$ cat src/rtl/axi_wr_responder.sv
// axi_wr_responder: AXI3-style write subordinate for HBM benchmark loopback.
// Queues AW, sinks W against the head burst, returns delayed B responses.
module axi_wr_responder #(
  parameter int ADDR_WIDTH = 33,
  parameter int DATA_WIDTH = 256,
  parameter int ID_WIDTH   = 5,
  parameter int FIFO_DEPTH = 8,
  parameter int B_LATENCY  = 4
) (
  input  logic                    clk,
  input  logic                    rst_n,
  input  logic                    s_axi_AWVALID,
  output logic                    s_axi_AWREADY,
  input  logic [ADDR_WIDTH-1:0]   s_axi_AWADDR,
  input  logic [ID_WIDTH-1:0]     s_axi_AWID,
  input  logic [3:0]              s_axi_AWLEN,
  input  logic [2:0]              s_axi_AWSIZE,
  input  logic [1:0]              s_axi_AWBURST,
  input  logic                    s_axi_WVALID,
  output logic                    s_axi_WREADY,
  input  logic [DATA_WIDTH-1:0]   s_axi_WDATA,
  input  logic [DATA_WIDTH/8-1:0] s_axi_WSTRB,
  input  logic                    s_axi_WLAST,
  output logic                    s_axi_BVALID,
  input  logic                    s_axi_BREADY,
  output logic [ID_WIDTH-1:0]     s_axi_BID,
  output logic [1:0]              s_axi_BRESP,
  input  logic                    clear,
  output logic [63:0]             beats_accepted,
  output logic [63:0]             bursts_done,
  output logic [63:0]             resps_sent,
  output logic                    err_wlast
);
  localparam int PW = $clog2(FIFO_DEPTH);
  localparam logic [PW:0]   DEPTH = (PW+1)'(FIFO_DEPTH);
  localparam logic [PW:0]   CONE  = (PW+1)'(1);
  localparam logic [PW-1:0] PONE  = PW'(1);
  localparam logic [7:0]    LAT   = 8'(B_LATENCY);
  localparam logic [1:0]    OKAY  = 2'b00;
  localparam logic [1:0]    SLVERR = 2'b10;

  logic                  init_q;
  logic [ID_WIDTH-1:0]   aw_id_q [FIFO_DEPTH];
  logic [3:0]            aw_len_q [FIFO_DEPTH];
  logic [PW-1:0]         aw_wp_q, aw_rp_q;
  logic [PW:0]           aw_cnt_q, aw_cnt_d;
  logic [ADDR_WIDTH-1:0] dbg_awaddr_q;
  logic [ID_WIDTH-1:0]   b_id_q [FIFO_DEPTH];
  logic [1:0]            b_resp_q [FIFO_DEPTH];
  logic [PW-1:0]         b_wp_q, b_rp_q;
  logic [PW:0]           b_cnt_q, b_cnt_d;
  logic [7:0]            cd_q, cd_d;
  logic [3:0]            beat_q;
  logic                  berr_q;
  logic [63:0]           beats_q, bursts_q, resps_q;
  logic                  err_q;

  logic aw_full, aw_empty, b_full, b_empty;
  logic aw_push, w_hs, w_final, w_bad;
  logic b_push, b_pop, bvalid;
  logic [1:0] resp_new;
  logic unused_sink;

  assign aw_full  = aw_cnt_q == DEPTH;
  assign aw_empty = aw_cnt_q == '0;
  assign b_full   = b_cnt_q == DEPTH;
  assign b_empty  = b_cnt_q == '0;

  assign s_axi_AWREADY = init_q && !aw_full;
  assign aw_push = s_axi_AWVALID && s_axi_AWREADY;

  assign s_axi_WREADY = !aw_empty && !b_full;
  assign w_hs    = s_axi_WVALID && s_axi_WREADY;
  assign w_final = beat_q == aw_len_q[aw_rp_q];
  assign w_bad   = s_axi_WLAST != w_final;
  assign b_push  = w_hs && w_final;
  assign resp_new = (berr_q || w_bad) ? SLVERR : OKAY;

  assign bvalid = !b_empty && cd_q == 8'd0;
  assign b_pop  = bvalid && s_axi_BREADY;
  assign s_axi_BVALID = bvalid;
  assign s_axi_BID   = b_empty ? '0 : b_id_q[b_rp_q];
  assign s_axi_BRESP = b_empty ? OKAY : b_resp_q[b_rp_q];

  assign beats_accepted = beats_q;
  assign bursts_done    = bursts_q;
  assign resps_sent     = resps_q;
  assign err_wlast      = err_q;

  assign unused_sink = ^{dbg_awaddr_q, s_axi_AWSIZE, s_axi_AWBURST,
                         s_axi_WDATA, s_axi_WSTRB};

  // Occupancy next-state and head countdown reload on new head
  always_comb begin
    aw_cnt_d = aw_cnt_q;
    b_cnt_d  = b_cnt_q;
    cd_d     = cd_q;
    if (aw_push) aw_cnt_d = aw_cnt_d + CONE;
    if (b_push)  aw_cnt_d = aw_cnt_d - CONE;
    if (b_push)  b_cnt_d  = b_cnt_d + CONE;
    if (b_pop)   b_cnt_d  = b_cnt_d - CONE;
    if (b_push && (b_empty || (b_pop && b_cnt_q == CONE)))
      cd_d = LAT;
    else if (b_pop && b_cnt_q != CONE)
      cd_d = LAT;
    else if (cd_q != 8'd0)
      cd_d = cd_q - 8'd1;
  end

  // AWREADY is held low until the first edge after reset release
  always_ff @(posedge clk or negedge rst_n) begin
    if (!rst_n) init_q <= 1'b0;
    else        init_q <= 1'b1;
  end

  // AW FIFO of {ID, LEN}; popped by the final W beat of the head burst
  always_ff @(posedge clk or negedge rst_n) begin
    if (!rst_n) begin
      for (int i = 0; i < FIFO_DEPTH; i++) begin
        aw_id_q[i]  <= '0;
        aw_len_q[i] <= '0;
      end
      aw_wp_q      <= '0;
      aw_rp_q      <= '0;
      aw_cnt_q     <= '0;
      dbg_awaddr_q <= '0;
    end else begin
      if (aw_push) begin
        aw_id_q[aw_wp_q]  <= s_axi_AWID;
        aw_len_q[aw_wp_q] <= s_axi_AWLEN;
        aw_wp_q           <= aw_wp_q + PONE;
        dbg_awaddr_q      <= s_axi_AWADDR;
      end
      if (b_push) aw_rp_q <= aw_rp_q + PONE;
      aw_cnt_q <= aw_cnt_d;
    end
  end

  // Beat position and per-burst WLAST error mark for the head burst
  always_ff @(posedge clk or negedge rst_n) begin
    if (!rst_n) begin
      beat_q <= '0;
      berr_q <= 1'b0;
    end else if (w_hs) begin
      beat_q <= w_final ? 4'd0 : beat_q + 4'd1;
      berr_q <= w_final ? 1'b0 : (berr_q | w_bad);
    end
  end

  // B FIFO of {ID, RESP} with the head latency countdown
  always_ff @(posedge clk or negedge rst_n) begin
    if (!rst_n) begin
      for (int i = 0; i < FIFO_DEPTH; i++) begin
        b_id_q[i]   <= '0;
        b_resp_q[i] <= '0;
      end
      b_wp_q  <= '0;
      b_rp_q  <= '0;
      b_cnt_q <= '0;
      cd_q    <= '0;
    end else begin
      if (b_push) begin
        b_id_q[b_wp_q]   <= aw_id_q[aw_rp_q];
        b_resp_q[b_wp_q] <= resp_new;
        b_wp_q           <= b_wp_q + PONE;
      end
      if (b_pop) b_rp_q <= b_rp_q + PONE;
      b_cnt_q <= b_cnt_d;
      cd_q    <= cd_d;
    end
  end

  // Statistics counters and sticky error; clear wins over increments
  always_ff @(posedge clk or negedge rst_n) begin
    if (!rst_n) begin
      beats_q  <= '0;
      bursts_q <= '0;
      resps_q  <= '0;
      err_q    <= 1'b0;
    end else if (clear) begin
      beats_q  <= '0;
      bursts_q <= '0;
      resps_q  <= '0;
      err_q    <= 1'b0;
    end else begin
      if (w_hs)          beats_q  <= beats_q + 64'd1;
      if (b_push)        bursts_q <= bursts_q + 64'd1;
      if (b_pop)         resps_q  <= resps_q + 64'd1;
      if (w_hs && w_bad) err_q    <= 1'b1;
    end
  end

endmodule

$ cat config.mk
export PLATFORM = ihp-sg13g2
export DESIGN_NAME = axi_wr_responder
export DESIGN_NICKNAME = d
export VERILOG_FILES = /design/src/rtl/axi_wr_responder.sv
export SDC_FILE = /design/constraint.sdc
export NUM_CORES = 1
export LEC_CHECK = 0
export BUFFER_PORTS_ARGS = -buffer_cell sg13g2_buf_2
export CAP_MARGIN = 5
export CORE_ASPECT_RATIO = 1.25
export CORE_MARGIN = 20
export CORE_UTILIZATION = 55
export CTS_BUF_LIST = sg13g2_buf_4
export DETAILED_ROUTE_END_ITERATION = 10
export HOLD_SLACK_MARGIN = 0.15
export PLACE_DENSITY = 0.85
export SLEW_MARGIN = 5
export SYNTH_ARGS = -nofsm -noshare
export SYNTH_HDL_FRONTEND = slang
export SYNTH_SLANG_ARGS = --single-unit
export TNS_END_PERCENT = 5
$ cat constraint.sdc
create_clock -name clk -period 2 [get_ports clk]
set_clock_uncertainty 0.2 [all_clocks]
set_input_delay 0.2 -clock clk [delete_from_list [all_inputs] [get_ports clk]]
set_output_delay 0.2 -clock clk [all_outputs]
set_load 0.02 [all_outputs]
$ cat ihp-sg13g2_excerpts/config.mk
# Some lines of ihp-sg13g2/config.mk
# The design's config.mk overrides what is set with ?=.
export DONT_USE_CELLS += \
sg13g2_lgcp_1 \
sg13g2_sighold \
sg13g2_slgcp_1 \
sg13g2_dfrbp_2
export IO_PLACER_V ?= Metal2
export IO_PLACER_H ?= Metal3
export MIN_ROUTING_LAYER    ?= Metal2
export MAX_ROUTING_LAYER    ?= Metal5
$ cat ihp-sg13g2_excerpts/tech.lef
# Some lines of ihp-sg13g2/lef/sg13g2_tech.lef
LAYER Metal2
  TYPE ROUTING ;
  DIRECTION VERTICAL ;
  PITCH 0.48 ;
  WIDTH 0.20 ;
END Metal2
LAYER Metal3
  TYPE ROUTING ;
  DIRECTION HORIZONTAL ;
  PITCH 0.42 ;
  WIDTH 0.20 ;
END Metal3
LAYER Metal4
  TYPE ROUTING ;
  DIRECTION VERTICAL ;
  PITCH 0.48 ;
  WIDTH 0.20 ;
END Metal4
LAYER Metal5
  TYPE ROUTING ;
  DIRECTION HORIZONTAL ;
  PITCH 0.42 ;
  WIDTH 0.20 ;
END Metal5
# Some lines of ihp-sg13g2/lef/sg13g2_stdcell.lef
SITE CoreSite
  CLASS CORE ;
  SIZE 0.48 BY 3.78 ;
END CoreSite
$ cat ihp-sg13g2_excerpts/setRC.tcl
# Some lines of ihp-sg13g2/setRC.tcl
# Resistance in kohm and capacitance in pF, per um of wire. Final timing uses extracted values instead.
set_layer_rc -layer Metal2 -resistance 2.53519E-03 -capacitance 1.69121E-04
set_layer_rc -layer Metal3 -resistance 1.54329E-03 -capacitance 1.82832E-04
set_layer_rc -layer Metal4 -resistance 6.31424E-04 -capacitance 1.66454E-04
set_layer_rc -layer Metal5 -resistance 6.84051E-04 -capacitance 8.57431E-05
set_wire_rc -signal -resistance 2.07259E-03 -capacitance 1.73072E-04
set_wire_rc -clock -resistance 2.48603E-03 -capacitance 1.44812E-04
$ cat ihp-sg13g2_excerpts/cells.lib
/* An excerpt, not the whole library; the values are those that the flow read. Cells: for some kinds
   of gate, the type with the most instances after synthesis of the first run. Some cells of the
   worst setup path after synthesis of the first run are included. Delay tables are given for some
   arcs of that path, cut to the rows and columns near its slews and loads. Where several tables fit
   an arc's edges, the slowest sets its delay; tables that set no delay on this path are left out.
   Further tables are examples, with their first few index points only. Other cells, attributes and
   tables are omitted. */
/* ihp-sg13g2/lib/sg13g2_stdcell_typ_1p20V_25C.lib */
library (sg13g2_stdcell_typ_1p20V_25C) {
  delay_model : table_lookup;
  capacitive_load_unit (1,pf);
  leakage_power_unit : "1pW";
  time_unit : "1ns";
  voltage_unit : "1V";
  nom_temperature : 25;
  nom_voltage : 1.2;
  operating_conditions (sg13g2_stdcell_typ_1p20V_25C) {
    process : 1;
    temperature : 25;
    voltage : 1.2;
  }
  power_lut_template (POWER_7x7ds1) {
    variable_1 : input_transition_time;
    variable_2 : total_output_net_capacitance;
  }
  lu_table_template (TIMING_DELAY_7x7ds1) {
    variable_1 : input_net_transition;
    variable_2 : total_output_net_capacitance;
  }
  power_lut_template (passive_POWER_7x1ds1) {
    variable_1 : input_transition_time;
  }
  cell (sg13g2_buf_1) {
    area : 7.2576;
    cell_leakage_power : 110.317;
    pin (X) {
      direction : "output";
      function : "A";
    }
    pin (A) {
      direction : "input";
      capacitance : 0.00226339;
    }
  }
  cell (sg13g2_buf_16) {
    area : 45.36;
    pin (X) {
      direction : "output";
      function : "A";
      timing () {
        related_pin : "A";
        timing_sense : positive_unate;
        timing_type : combinational;
        cell_fall (TIMING_DELAY_7x7ds1) {
          index_1 ("0.0186, 0.0966, 0.174");
          index_2 ("0.001, 0.3744");
          values ( \
            "0.0631229, 0.12956", \
            "0.100157, 0.167888", \
            "0.124746, 0.194519" \
          );
        }
      }
    }
    pin (A) {
      direction : "input";
      capacitance : 0.0170499;
    }
  }
  cell (sg13g2_buf_8) {
    area : 23.5872;
    pin (X) {
      direction : "output";
      function : "A";
      timing () {
        related_pin : "A";
        timing_sense : positive_unate;
        timing_type : combinational;
        cell_rise (TIMING_DELAY_7x7ds1) {
          index_1 ("0.0966, 0.174");
          index_2 ("0.001, 0.1872");
          values ( \
            "0.0936785, 0.167695", \
            "0.118276, 0.194256" \
          );
        }
      }
    }
    pin (A) {
      direction : "input";
      capacitance : 0.00856578;
    }
  }
  cell (sg13g2_dfrbpq_1) {
    area : 48.9888;
    cell_leakage_power : 510.516;
    pin (Q) {
      direction : "output";
      function : "IQ";
      timing () {
        related_pin : "CLK";
        timing_sense : non_unate;
        timing_type : rising_edge;
        cell_rise (TIMING_DELAY_7x7ds1) {
          index_1 ("0.0186, 0.0966, 0.174");
          index_2 ("0.0234, 0.039, 0.0648");
          values ( \
            "0.221556, 0.264872, 0.336742", \
            "0.259702, 0.303134, 0.374646", \
            "0.28525, 0.328671, 0.400172" \
          );
        }
      }
    }
    pin (CLK) {
      direction : "input";
      capacitance : 0.00276968;
      internal_power () {
        rise_power (passive_POWER_7x1ds1) {
          index_1 ("0.0186, 0.0966, 0.174");
          values ( \
            "0.0110468, 0.0106605, 0.0106869" \
          );
        }
      }
    }
    pin (D) {
      direction : "input";
      capacitance : 0.00141962;
    }
    pin (RESET_B) {
      direction : "input";
      capacitance : 0.00508666;
    }
    ff (IQ,IQN) {
      clear : "RESET_B'";
      clocked_on : "CLK";
      next_state : "D";
    }
  }
  cell (sg13g2_mux2_1) {
    area : 18.144;
    cell_leakage_power : 246.339;
    pin (X) {
      direction : "output";
      function : "(!S*A0)+(S*A1)";
      timing () {
        related_pin : "S";
        timing_sense : negative_unate;
        timing_type : combinational;
        when : "(A0 * !A1)";
        cell_fall (TIMING_DELAY_7x7ds1) {
          index_1 ("0.0966, 0.174, 0.3294");
          index_2 ("0.001, 0.0234, 0.039");
          values ( \
            "0.171992, 0.237997, 0.274246", \
            "0.193266, 0.259153, 0.295551", \
            "0.223782, 0.289763, 0.326061" \
          );
        }
      }
      internal_power () {
        related_pin : "S";
        rise_power (POWER_7x7ds1) {
          index_1 ("0.0186, 0.0966");
          index_2 ("0.001, 0.0234");
          values ( \
            "0.00907677, 0.00945737", \
            "0.00898543, 0.00934673" \
          );
        }
      }
    }
    pin (A0) {
      direction : "input";
      capacitance : 0.00278055;
    }
    pin (A1) {
      direction : "input";
      capacitance : 0.00288461;
    }
    pin (S) {
      direction : "input";
      capacitance : 0.00505031;
    }
  }
  cell (sg13g2_nand4_1) {
    area : 10.8864;
    pin (Y) {
      direction : "output";
      function : "!(A*B*C*D)";
      timing () {
        related_pin : "C";
        timing_sense : negative_unate;
        timing_type : combinational;
        cell_fall (TIMING_DELAY_7x7ds1) {
          index_1 ("0.0186, 0.0966, 0.174, 0.3294");
          index_2 ("0.001, 0.0234");
          values ( \
            "0.0791897, 0.257114", \
            "0.10484, 0.287102", \
            "0.122763, 0.31317", \
            "0.149237, 0.359991" \
          );
        }
      }
    }
    pin (A) {
      direction : "input";
      capacitance : 0.00287103;
    }
    pin (B) {
      direction : "input";
      capacitance : 0.00301034;
    }
    pin (C) {
      direction : "input";
      capacitance : 0.00302907;
    }
    pin (D) {
      direction : "input";
      capacitance : 0.00299934;
    }
  }
  cell (sg13g2_nor2_1) {
    area : 7.2576;
    cell_leakage_power : 82.9235;
    pin (Y) {
      direction : "output";
      function : "!(A+B)";
    }
    pin (A) {
      direction : "input";
      capacitance : 0.00304068;
    }
    pin (B) {
      direction : "input";
      capacitance : 0.00291906;
    }
  }
  cell (sg13g2_nor4_2) {
    area : 21.7728;
    pin (Y) {
      direction : "output";
      function : "!(A+B+C+D)";
      timing () {
        related_pin : "C";
        timing_sense : negative_unate;
        timing_type : combinational;
        cell_rise (TIMING_DELAY_7x7ds1) {
          index_1 ("0.0186, 0.0966");
          index_2 ("0.001, 0.0468, 0.078");
          values ( \
            "0.0914896, 0.366506, 0.550948", \
            "0.115165, 0.392629, 0.577629" \
          );
        }
      }
    }
    pin (A) {
      direction : "input";
      capacitance : 0.00575888;
    }
    pin (B) {
      direction : "input";
      capacitance : 0.00571716;
    }
    pin (C) {
      direction : "input";
      capacitance : 0.00567206;
    }
    pin (D) {
      direction : "input";
      capacitance : 0.00553397;
    }
  }
  cell (sg13g2_or3_1) {
    area : 12.7008;
    pin (X) {
      direction : "output";
      function : "(A+B+C)";
      timing () {
        related_pin : "B";
        timing_sense : positive_unate;
        timing_type : combinational;
        cell_fall (TIMING_DELAY_7x7ds1) {
          index_1 ("0.0186, 0.0966, 0.174");
          index_2 ("0.001, 0.0234, 0.039");
          values ( \
            "0.128107, 0.203094, 0.240933", \
            "0.156272, 0.231527, 0.269774", \
            "0.177169, 0.254006, 0.292505" \
          );
        }
      }
    }
    pin (A) {
      direction : "input";
      capacitance : 0.00259423;
    }
    pin (B) {
      direction : "input";
      capacitance : 0.00252763;
    }
    pin (C) {
      direction : "input";
      capacitance : 0.00240308;
    }
  }
}
**Yosys cells after proc, flatten, opt, wreduce, memory -nomap -nowiden**

Cells that the tools add are included.

- Flip-flop bits (word level): 355
- Input bits: 342
- Output and inout bits: 203
- Word-level logic and storage cells: 148

- Add/subtract/negate cells: 13
- Magnitude comparators: 6
- Equality and inequality tests: 6
- Mux-type cells: 44
- Bitwise gates (word level): 5
- Reductions and logical operators: 28

Operators with widths:

| operator | number |
|---|---|
| two-way mux 64 bit | 6 |
| adder 64 x 1 -> 64 bit, second input constant | 3 |
| bitwise mux 40 bit | 2 |
| two-way mux 5 bit | 7 |
| bitwise mux 32 bit | 1 |
| two-way mux 4 bit | 8 |
| binary-select mux 5 bit (select 3 bit) | 2 |
| demux 5 bit (select 3 bit) | 2 |
| two-way mux 8 bit | 3 |
| bitwise mux 16 bit | 1 |
| greater-or-equal comparator 4 bit, second input constant | 4 |
| NOT 3 -> 4 bit | 4 |
| logical AND 1 bit | 13 |
| adder 3 x 1 -> 3 bit, second input constant | 4 |
| adder 4 x 1 -> 4 bit, second input constant | 3 |
| binary-select mux 4 bit (select 3 bit) | 1 |
| demux 4 bit (select 3 bit) | 1 |
| two-way mux 2 bit | 5 |
| equality test 4 bit, second input constant | 2 |
| zero test 4 bit | 2 |
| zero test 8 bit | 1 |
| < comparator 4 x 1 -> 1 bit, second input constant | 2 |
| nonzero test 2 bit | 4 |
| nonzero test 8 bit | 1 |
| 13 further kinds | 20 |

**Longest topological paths before layout**

Gate-level depths: netlist of the first run.

- Depth in word-level cells: 9
- Gate-level depth with buffers: 12
- Gate-level depth less buffers: 7

**Worst setup path before layout of the first run**

OpenSTA, ideal clock, no wires.

- Path kind: reg-to-reg
- From: reg bursts_q[0], in the netlist bursts_done[0]
- To: reg bursts_q[54], in the netlist bursts_done[54]
- Library setup time: 0.122 ns
- Arrival: 1.547 ns
- Data required time: 1.678 ns
- Path slack: 0.131 ns
- Cell stages (with the launch flop): 12
- Buffers on the path: 5
- Clock period less this slack: 1.869 ns
- Path through: dfrbpq_1 buf_8 nand4_1 buf_8 nor4_2 nand4_1 buf_4 buf_16 or3_1 buf_8 nor4_2 mux2_1

- Cells in the longest elaborated chain, start to end: 3

Ends and longest elaborated chain:

| element | line | text |
|---|---|---|
| start: declaration | 55 | `logic [63:0] beats_q, bursts_q, resps_q;` |
| start signal: assignment | 187 | `if (b_push) bursts_q <= bursts_q + 64'd1;` |
| adder 64 x 1 -> 64 bit | 187 |  |
| two-way mux 64 bit | 187 |  |
| two-way mux 64 bit | 180 | `end else if (clear) begin` |

No other way between the ends. The select of a mux whose other input is x is not followed.
A chain may end at the register's enable or synchronous reset.

**Worst setup path in the final report of the first run**

- From: reg aw_cnt_q[2]
- To: reg aw_len_q[18] (netlist name)

- Cells in the longest elaborated chain, start to end: 4

Ends and longest elaborated chain:

| element | line | text |
|---|---|---|
| start: declaration | 46 | `logic [PW:0] aw_cnt_q, aw_cnt_d;` |
| start signal: assignment | 135 | `aw_cnt_q <= aw_cnt_d;` |
| equality test 4 bit | 64 | `assign aw_full = aw_cnt_q == DEPTH;` |
| zero test 1 bit | 69 | `assign s_axi_AWREADY = init_q && !aw_full;` |
| logical AND 1 bit | 69 |  |
| logical AND 1 bit | 70 | `assign aw_push = s_axi_AWVALID && s_axi_AWREADY;` |
| end signal: indexed assignment | 130 | `aw_len_q[aw_wp_q] <= s_axi_AWLEN;` |
| end: declaration | 44 | `logic [3:0] aw_len_q [FIFO_DEPTH];` |

No other way between the ends.

**Use of the excerpt's cells after synthesis of the first run**

Cells by type:

| cell | number | area (µm²) |
|---|---|---|
| dfrbpq_1 | 347 | 16999.1 |
| mux2_1 | 203 | 3683.2 |
| nor2_1 | 199 | 1444.3 |
| buf_1 | 119 | 863.7 |
| nand4_1 | 55 | 598.8 |
| or3_1 | 20 | 254.0 |
| buf_8 | 16 | 377.4 |
| nor4_2 | 14 | 304.8 |
| buf_16 | 3 | 136.1 |
| types not in the excerpt (32) | 863 | 9690.6 |
| all cells | 1839 | 34352.0 |

**Slew, load and delay along the worst setup path after synthesis of the first run**

OpenSTA, ideal clock, no wires.

- Path kind: reg-to-reg
- Clock arrival at the launching flip-flop: 0.0000 ns

Arc by arc:

| cell | pins | edges | input slew (ns) | fanout | load (pF) | cell delay (ns) | output arrival (ns) |
|---|---|---|---|---|---|---|---|
| dfrbpq_1 | CLK->Q | rise->rise | 0.0000 | 2 | 0.0287 | 0.2272 | 0.2272 |
| buf_8 | A->X | rise->rise | 0.1244 | 5 | 0.0150 | 0.1081 | 0.3353 |
| nand4_1 | B->Y | rise->fall | 0.0262 | 1 | 0.0084 | 0.1329 | 0.4682 |
| buf_8 | A->X | fall->fall | 0.1352 | 7 | 0.0232 | 0.1206 | 0.5888 |
| nor4_2 | C->Y | fall->rise | 0.0287 | 2 | 0.0062 | 0.1261 | 0.7150 |
| nand4_1 | C->Y | rise->fall | 0.1311 | 1 | 0.0036 | 0.1340 | 0.8489 |
| buf_4 | A->X | fall->fall | 0.0855 | 3 | 0.0217 | 0.1091 | 0.9580 |
| buf_16 | A->X | fall->fall | 0.0335 | 10 | 0.0302 | 0.0754 | 1.0334 |
| or3_1 | B->X | fall->fall | 0.0222 | 1 | 0.0084 | 0.1542 | 1.1876 |
| buf_8 | A->X | fall->fall | 0.0506 | 8 | 0.0377 | 0.0913 | 1.2790 |
| nor4_2 | D->Y | fall->rise | 0.0306 | 1 | 0.0051 | 0.0908 | 1.3698 |
| mux2_1 | S->X | rise->fall | 0.1105 | 1 | 0.0014 | 0.1771 | 1.5469 |

- Arrival: 1.5469 ns
- Data required time: 1.6782 ns
- Path slack: 0.1313 ns

==> results of run 1 <==
registers in the layout, indices dropped and copies added, names as in the netlist, 4 cells and up:
signal / cells
b_cnt_q: 4
aw_len_q: 32
b_resp_q: 8
aw_cnt_q: 4
b_id_q: 40
bursts_done: 64
beats_accepted: 64
beat_q: 4
cd_q: 8
resps_sent: 64
aw_id_q: 40
per-stage QoR:
| step | cell area [µm²] | power (mW) |
|---|---|---|
| floorplan | 34400 | 15.2 |
| global placement | 35900 | 15.9 |
| detailed placement | 35900 | 16.2 |
| CTS | 39900 | 20.6 |
| global route | 40500 | 21.8 |
| finish | 40500 | 21.1 |
metal layers:
metal   wire [µm]  global-route usage (%)
Metal4       3310                   0.445
Metal2      40500                    29.7
Metal5         45                       0
Metal3      27800                    14.8
placed cells by master (no fill, tap or decap), types with 44 or more instances in the layout:
cell and count:
nor2_1 197, buf_4 98, buf_2 238, buf_1 210
xnor2_1 94, nor2b_1 51, nand3_1 70, dlygate4sd3_1 156
o21ai_1 44, nand2_1 79, inv_1 82, dfrbpq_1 343
mux2_1 203, a21oi_1 58, nand4_1 55
worst max-delay path by stage:
| stage | cells past startpoint | slack [ps] | to | start |
|---|---|---|---|---|
| 3_5_place_dp | 11 | -90 | cd_q[7] | aw_rp_q[0] |
| 5_1_grt | 8 | -120 | aw_len_q[18] | aw_cnt_q[2] |
| 4_1_cts | 10 | -2 | bursts_done[26] | aw_rp_q[0] |
| 6_report | 8 | -20 | aw_len_q[18] | aw_cnt_q[2] |
| 3_3_place_gp | 10 | -40 | bursts_done[26] | aw_rp_q[0] |
| 2_1_floorplan | 11 | 130 | bursts_done[54] | bursts_done[0] |
power by group through the flow:
stage	registers [mW]	clock network (mW)	logic [mW]
3_3_place_gp	11.8	0	4.16
4_1_cts	11.7	3.28	5.63
2_1_floorplan	11.5	0	3.64
3_5_place_dp	11.9	0	4.32
5_1_grt	11.8	3.60	6.41
6_report	11.7	3.30	6.05
timing repair:
action	4_1_cts	5_1_grt
setup buffers	0	7
hold endpoints to repair	263	4
setup endpoints to repair	90	144
hold buffers	155	1
resized for setup	12	67
pin swaps	1	32
worst max-delay path, cell delays in order (launching register included):
cell,delay [ps]
dfrbpq_1,240
nor3_2,90
a21oi_2,130
and2_1,150
nand3_1,220
nor2_2,150
buf_1,170
mux2_1,190
dlygate4sd3_1,380
logic make-up after synthesis:
kind of cell,share of synthesized area [%]
buffers and inverters,8.57
flip-flops,49.5
other,0.0423
multiplexers,13.6
XOR/XNOR,5.11
AO/OA/AOI/OAI,3.15
AND/OR/NAND/NOR,20.0
final cells by class:
class                   count  area (µm²)  area share, %
clock inverters            30         198          0.489
multi-input cells        1180       14800           36.6
inverters                  66         365          0.901
repair buffers            639        6900           17.1
tie cells                   2        14.5         0.0359
flip-flops and latches    347       17000           42.0
clock buffers              81        1180           2.91
==> flow_summary.toml, run 1 <==
[setup_path]
arrival_ps = 2140
critical_path.max_fanout = 5
worstPathRequired_ps = 2120
crit_path_start_kind = "register"
critical_path.endpoint_type = "register"
timing.rr.end = "aw_len_q[18]"
r2r_setup_slack_ps = -20
crit_type = "register to register"
reg2reg_from = "aw_cnt_q[2]"
ff2ff_path_depth = 8

[floorplanning]
core-area_mm2 = 0.0616
start_util_pct = 55.8
rows = 73
n_tap_cell = 0
die_h_um = 319
dieArea_mm2 = 0.0842
die_x_um = 264
io_pins = 545

[route]
vias = 15300
drtIter0Drc = 903
drt_pre_antenna_iters = 5
totalWireLength_um = 71700
vias_per_cell = 6.53
wl_per_cell_um = 30.6
ant_nets = 0
drc = 0

[pwr]
power_frac_clock_pct = 15.7
power-per-cell-area_mw_per_mm2 = 521
seqPwrFrac_pct = 55.6
pwr-share-comb_pct = 28.7
vdd_drop_max_mv = 9.47
p_sw_share_pct = 23.0
p_int_mw = 16.2
p_switching_mw = 4.86
p_leak_nw = 1610

[hold_path]
hold_path_end = "beats_accepted[50]"
holdPathStages = 2
hold_path_startpoint = "beats_accepted[50]"
min_path_type = "register to register"

[timing]
finalSetupTns_ps = -17.3
finalHoldViolCount = 0
setup_violations = 1
fin_crit_sh_pct = 101
min_period_ps = 2020
fmax_mhz = 496
worst_slack_ps = -17.3
maxSlewViolCount = 0
holdWs_ps = 149
rsz0062_at_grt = "yes"
drv_fanout = 1
worst_pin_slew_ps = 545
relSlewSlack_pct = 78.3

[cells_and_area]
layout.nets = 2654
fin_util_pct = 65.7
fillers = 2743
syn_to_final_growth_pct = 17.8
fin_cells = 2345
diodes = 0
post_route_cells_drive_above_1_share_pct = 19.5

[logic_synthesis]
yosysWarningCount = 1
syn_area_mm2 = 0.0344
synth.most_common_cell = "dfrbpq_1"
ys_types = 41
ys_seq_area_share_pct = 49.5
synthTopCellsByArea = "dfrbpq_1 (49%), mux2_1 (11%), nor2_1 (4.2%), xnor2_1 (4.0%), mux4_1 (2.9%)"
synth_top_cell_area_share_pct = 49.5
syn_nets = 2181
postSynthAreaPerCell_um2 = 18.7
syn_inst = 1839
synth-main-ff-cell = "dfrbpq_1"
synth_top_area_cell = "dfrbpq_1"
ys_ff_latch = 347
synth_common_cells = "dfrbpq_1 (347), mux2_1 (203), nor2_1 (199)"

[clock_network]
cts_tree = "done"
numCtsBuffers = 76
clock-sinks = 347
root_buffer = "buf_4"
clock_path_buffers = 3
htreeDepth = 4
clk-insertion-delay-late_ps = 450
path_clk_slew_ps = 50

[place]
hpwl_um = 49400
routabilityCongestion = 0.540
place_ws_ps = -94.6
port_buffers = 217
place_inst = 2071

[grt]
grt_pass1_vias = 15200
gr-total-overflow = 0
antenna_found_initial = 0
grt_pass1_wl_um = 110000
grt_max_degree = 17
grt_usage_pct = 10.9

[outcome]
status = "finished, violations left"
failed_checks = "max-fanout violations, negative setup slack"

[run]
cap_violations = 0
(Power assumes the default switching activity.)
==> run 2: changes to the inputs <==
--- a/config.mk
+++ b/config.mk
@@ -14,8 +14,7 @@
 export DETAILED_ROUTE_END_ITERATION = 10
 export HOLD_SLACK_MARGIN = 0.15
 export PLACE_DENSITY = 0.85
-export SLEW_MARGIN = 5
+export SLEW_MARGIN = 20
 export SYNTH_ARGS = -nofsm -noshare
 export SYNTH_HDL_FRONTEND = slang
 export SYNTH_SLANG_ARGS = --single-unit
-export TNS_END_PERCENT = 5
==> run 2 against run 1 <==
Net effect: the flow finishes with violations (max-fanout violations); die area is the same; sequential power is essentially flat; register-to-register slack gained 20 ps; worst setup slack gained 19 ps; routed wire length grew 1.2%; final cell count grew 0.81%; sequential share of layout area shrank 0.21 points; critical path depth grew 2; largest cell class unchanged.
==> flow_summary.toml, run 2 (synthesized netlist as in run 1, its figures left out) <==
[cells_and_area]
fin_util_pct = 66.0
post_route_cells_drive_above_1_share_pct = 19.5
fin_cells = 2364
syn_to_final_growth_pct = 18.4
diodes = 0
layout_commonest_cell = "dfrbpq_1"
layout.nets = 2673
multiInputGateArea_mm2 = 0.0147
mostFrequentLayoutCells = "dfrbpq_1 (341), buf_2 (238), buf_1 (223)"
final_area_mm2 = 0.0407
seq_area_mm2 = 0.0170
fillers = 2735

[grt]
grt_pass1_wl_um = 110000
gr-total-overflow = 0
grt_usage_pct = 10.9
antenna_found_initial = 0
grt_max_degree = 17
grt_pass1_vias = 15200

[pwr]
vdd_drop_max_mv = 9.50
power-per-cell-area_mw_per_mm2 = 526
p_leak_nw = 1600
total_power_mw = 21.4

[setup_path]
path_delay_family = "multiplexers"
max_stage_delay_ps = 240
timing.rr.end = "b_id_q[25]"
cpMaxStageDelayCell = "or4_1"
arrival_ps = 2120
ff2ff_path_depth = 10
crit_top_cell = "buf_8"
critical_path.endpoint_type = "register"
crit_path_start_kind = "register"
reg2reg_from = "aw_rp_q[0]"
crit_path_cell_trace = "buf_8, mux2_1, mux4_1, xnor2_1, nand4_1, buf_4, buf_8, or4_1, buf_8, mux2_1"
critical_path.max_fanout = 7
path_buf_inv = 4
worstPathRequired_ps = 2120
crit_type = "register to register"
r2r_setup_slack_ps = 2

[outcome]
failed_checks = "max-fanout violations"
status = "finished, violations left"

[floorplanning]
io_pins = 545
die_h_um = 319
start_util_pct = 55.8
core-area_mm2 = 0.0616
rows = 73
die_x_um = 264
dieArea_mm2 = 0.0842
n_tap_cell = 0

[timing]
fmax_mhz = 501
finalHoldViolCount = 0
worst_pin_slew_ps = 533
maxSlewViolCount = 0
fin_crit_sh_pct = 99.9
rsz0062_at_grt = "yes"
drv_fanout = 1
setup_violations = 0
min_period_ps = 2000
relSlewSlack_pct = 78.7
finalSetupTns_ps = 0

[route]
drc = 0
ant_nets = 0
totalWireLength_um = 72600
wl_metal4_um = 3670
vias = 15500
wl_metal2_um = 40800
wl_per_cell_um = 30.7
vias_per_cell = 6.57
drt_pre_antenna_iters = 4
metal3_length_um = 28100
drtIter0Drc = 932

[place]
place_inst = 2071
port_buffers = 217
hpwl_um = 49400
routabilityCongestion = 0.540
placed_area_mm2 = 0.0359

[clock_network]
clk-insertion-delay-late_ps = 450
clock_path_buffers = 3
path_clk_slew_ps = 50
numCtsBuffers = 76
clock-sinks = 347
htreeDepth = 4
root_buffer = "buf_4"
cts_tree = "done"

[hold_path]
holdPathStages = 2
hold_path_startpoint = "beats_accepted[50]"
hold_path_end = "beats_accepted[50]"
min_path_type = "register to register"

[run]
cap_violations = 0
## run 2: report_power, final
group | switching (mW) | internal (mW)
Clock | 1.76 | 1.55
Combinational | 2.60 | 3.74
Sequential | 0.603 | 11.1
## run 2: routing by layer
| layer | share of wire [%] | vias up | track usage (%) |
|---|---|---|---|
| Metal1 | - | 7589 | - |
| Metal2 | 56 | 7349 | 29.7 |
| Metal3 | 39 | 582 | 14.8 |
| Metal4 | 5.1 | 4 | 0.445 |
| Metal5 | 0.032 | - | 0 |
## run 2: what timing repair did
item / 4_1_cts / 5_1_grt
setup buffers: 0 / 26
hold buffers: 155 / 1
pin swaps: 2 / 41
hold endpoints to repair: 263 / 4
setup endpoints to repair: 90 / 145
resized for setup: 13 / 74
## run 2: final cells by class
class,count,area share (%)
multi-input cells,1180,36.2
tie cells,2,0.0357
flip-flops and latches,347,41.8
clock inverters,30,0.486
inverters,66,0.897
repair buffers,658,17.6
clock buffers,81,2.89
## run 2: worst max path at each step
stage                        start              end  slack, ps  depth (start not counted)
floorplan           bursts_done[0]  bursts_done[54]        130                         11
global placement        aw_rp_q[0]  bursts_done[26]        -40                         10
detailed placement      aw_rp_q[0]          cd_q[7]        -90                         11
CTS                     aw_rp_q[0]  bursts_done[26]         -3                         10
global route            aw_rp_q[0]       b_id_q[28]       -130                         10
finish                  aw_rp_q[0]       b_id_q[25]          2                         10
## run 2: through the flow
| stage | setup WS [ps] | hold slack (ps) |
|---|---|---|
| floorplan | 131 | 57.8 |
| global placement | -44.9 | 70.9 |
| detailed placement | -94.6 | 86.7 |
| CTS | -3.22 | 151 |
| global route | -126 | 158 |
| finish | 2.06 | 148 |
## run 2: tightest hold or removal path: cells and delay by family, from the launching register on
kind | cells | cell delay (ps)
DFF | 1 | 210
AOI/OAI and AO/OA | 2 | 110
==> run 3: changes to the inputs <==
--- a/config.mk
+++ b/config.mk
@@ -12,7 +12,8 @@
 export CORE_UTILIZATION = 55
 export CTS_BUF_LIST = sg13g2_buf_4
 export DETAILED_ROUTE_END_ITERATION = 10
-export HOLD_SLACK_MARGIN = 0.15
+export GPL_TIMING_DRIVEN = 0
+export HOLD_SLACK_MARGIN = 0.1
 export PLACE_DENSITY = 0.85
 export SLEW_MARGIN = 20
 export SYNTH_ARGS = -nofsm -noshare
==> run 3 against run 2 <==
Net effect: the run ends with max-fanout violations, negative setup slack unresolved; non-clock buffer count up 25; final cell count up 1.3%; register-to-register slack worse by 150 ps; total power up 3.8%; critical path depth up 2; worst setup slack worse by 150 ps; clock power up 2%; combinational power up 15%; critical endpoint is now b_id_q[39]; largest cell class unchanged; highest routed layer unchanged.
==> flow_summary.toml, run 3 (synthesized netlist as in run 1, its figures left out) <==
[cells_and_area]
syn_to_final_growth_pct = 20.6
post_route_cells_drive_above_1_share_pct = 25.7
seq_area_mm2 = 0.0170
multiInputGateArea_mm2 = 0.0150
fin_util_pct = 67.2
final_area_mm2 = 0.0414
mostFrequentLayoutCells = "dfrbpq_1 (325), buf_1 (275), buf_2 (267)"
layout_commonest_cell = "dfrbpq_1"
layout.nets = 2697
diodes = 0
fin_cells = 2394
fillers = 2649

[route]
totalWireLength_um = 77700
wl_per_cell_um = 32.5
vias = 16000
ant_nets = 0
drt_pre_antenna_iters = 5
vias_per_cell = 6.68
drtIter0Drc = 1207
drc = 0

[clock_network]
clock_path_buffers = 3
clock-sinks = 347
numCtsBuffers = 75
htreeDepth = 4
cts_tree = "done"
path_clk_slew_ps = 50
root_buffer = "buf_4"
clk-insertion-delay-late_ps = 450

[hold_path]
min_path_type = "register to register"
hold_path_startpoint = "aw_len_q[21]"
holdPathStages = 1
hold_path_end = "aw_len_q[21]"

[setup_path]
crit_path_start_kind = "register"
timing.rr.end = "b_id_q[39]"
crit_type = "register to register"
reg2reg_from = "aw_rp_q[1]"
critical_path.endpoint_type = "register"
r2r_setup_slack_ps = -140
arrival_ps = 2250
critical_path.max_fanout = 8
ff2ff_path_depth = 12
worstPathRequired_ps = 2110

[timing]
setup_violations = 107
finalSetupTns_ps = -8630
min_period_ps = 2140
rsz0062_at_grt = "yes"
finalHoldViolCount = 0
relSlewSlack_pct = 85.4
maxSlewViolCount = 0
worst_slack_ps = -144
drv_fanout = 1
fmax_mhz = 466
fin_crit_sh_pct = 107
worst_pin_slew_ps = 365
holdWs_ps = 122

[place]
routabilityCongestion = 0.541
port_buffers = 207
place_inst = 2189
placed_area_mm2 = 0.0373
hpwl_um = 55700
place_ws_ps = -876

[floorplanning]
core-area_mm2 = 0.0616
rows = 73
start_util_pct = 55.8
die_x_um = 264
dieArea_mm2 = 0.0842
n_tap_cell = 0
die_h_um = 319
io_pins = 545

[pwr]
power-per-cell-area_mw_per_mm2 = 536
total_power_mw = 22.2
p_leak_nw = 1580
vdd_drop_max_mv = 10.2

[grt]
grt_pass1_wl_um = 115000
gr-total-overflow = 0
grt_pass1_vias = 15500
grt_max_degree = 17
antenna_found_initial = 1
grt_usage_pct = 11.5

[outcome]
status = "finished, violations left"
failed_checks = "max-fanout violations, negative setup slack"

[run]
cap_violations = 0
-- run 3: area by class of cell --
type	count	share of cell area [%]
Clock inverter	35	0.530
Timing Repair Buffer	452	11.8
Tie cell	2	0.0350
Sequential cell	347	41.1
Multi-Input combinational cell	1180	36.2
Clock buffer	81	2.84
Buffer	231	6.62
Inverter	66	0.881
-- run 3: power by group --
group | switching (mW) | internal, mW
Clock | 1.81 | 1.56
Combinational | 3.04 | 4.22
Sequential | 0.456 | 11.1
-- run 3: how the worst max path moves through the flow --
stage | startpoint | to | slack (ps) | cells after the start
2_1_floorplan | bursts_done[0] | bursts_done[54] | 130 | 11
3_3_place_gp | rst_n | resps_sent[36] | -2850 | 1
3_5_place_dp | aw_rp_q[0] | bursts_done[5] | -880 | 14
4_1_cts | aw_rp_q[0] | b_id_q[35] | -170 | 13
5_1_grt | aw_rp_q[0] | b_id_q[39] | -270 | 12
6_report | aw_rp_q[1] | b_id_q[39] | -140 | 12
-- run 3: routing by layer --
metal	track usage (%)	routed length [µm]
Metal2	31.0	41500
Metal5	0	31
Metal4	0.409	5430
Metal3	16.3	30800
-- run 3: worst max-delay path, cell delays in order, from the launching register on --
cell and delay, ps:
dfrbpq_1 200, buf_8 80, buf_8 90, mux2_1 160, mux4_1 230, xnor2_1 110, nand4_1 170, buf_4 150
buf_16 80, buf_16 80, nor4_2 120, buf_4 170, mux2_1 170
-- run 3: what timing repair did --
item / in CTS / in global routing
endpoints found under the setup margin: 232 / 241
pin swaps: 69 / 75
hold buffers: 16 / 2
endpoints found under the hold margin: 123 / 5
setup buffers: 25 / 60
gates resized for setup: 182 / 90
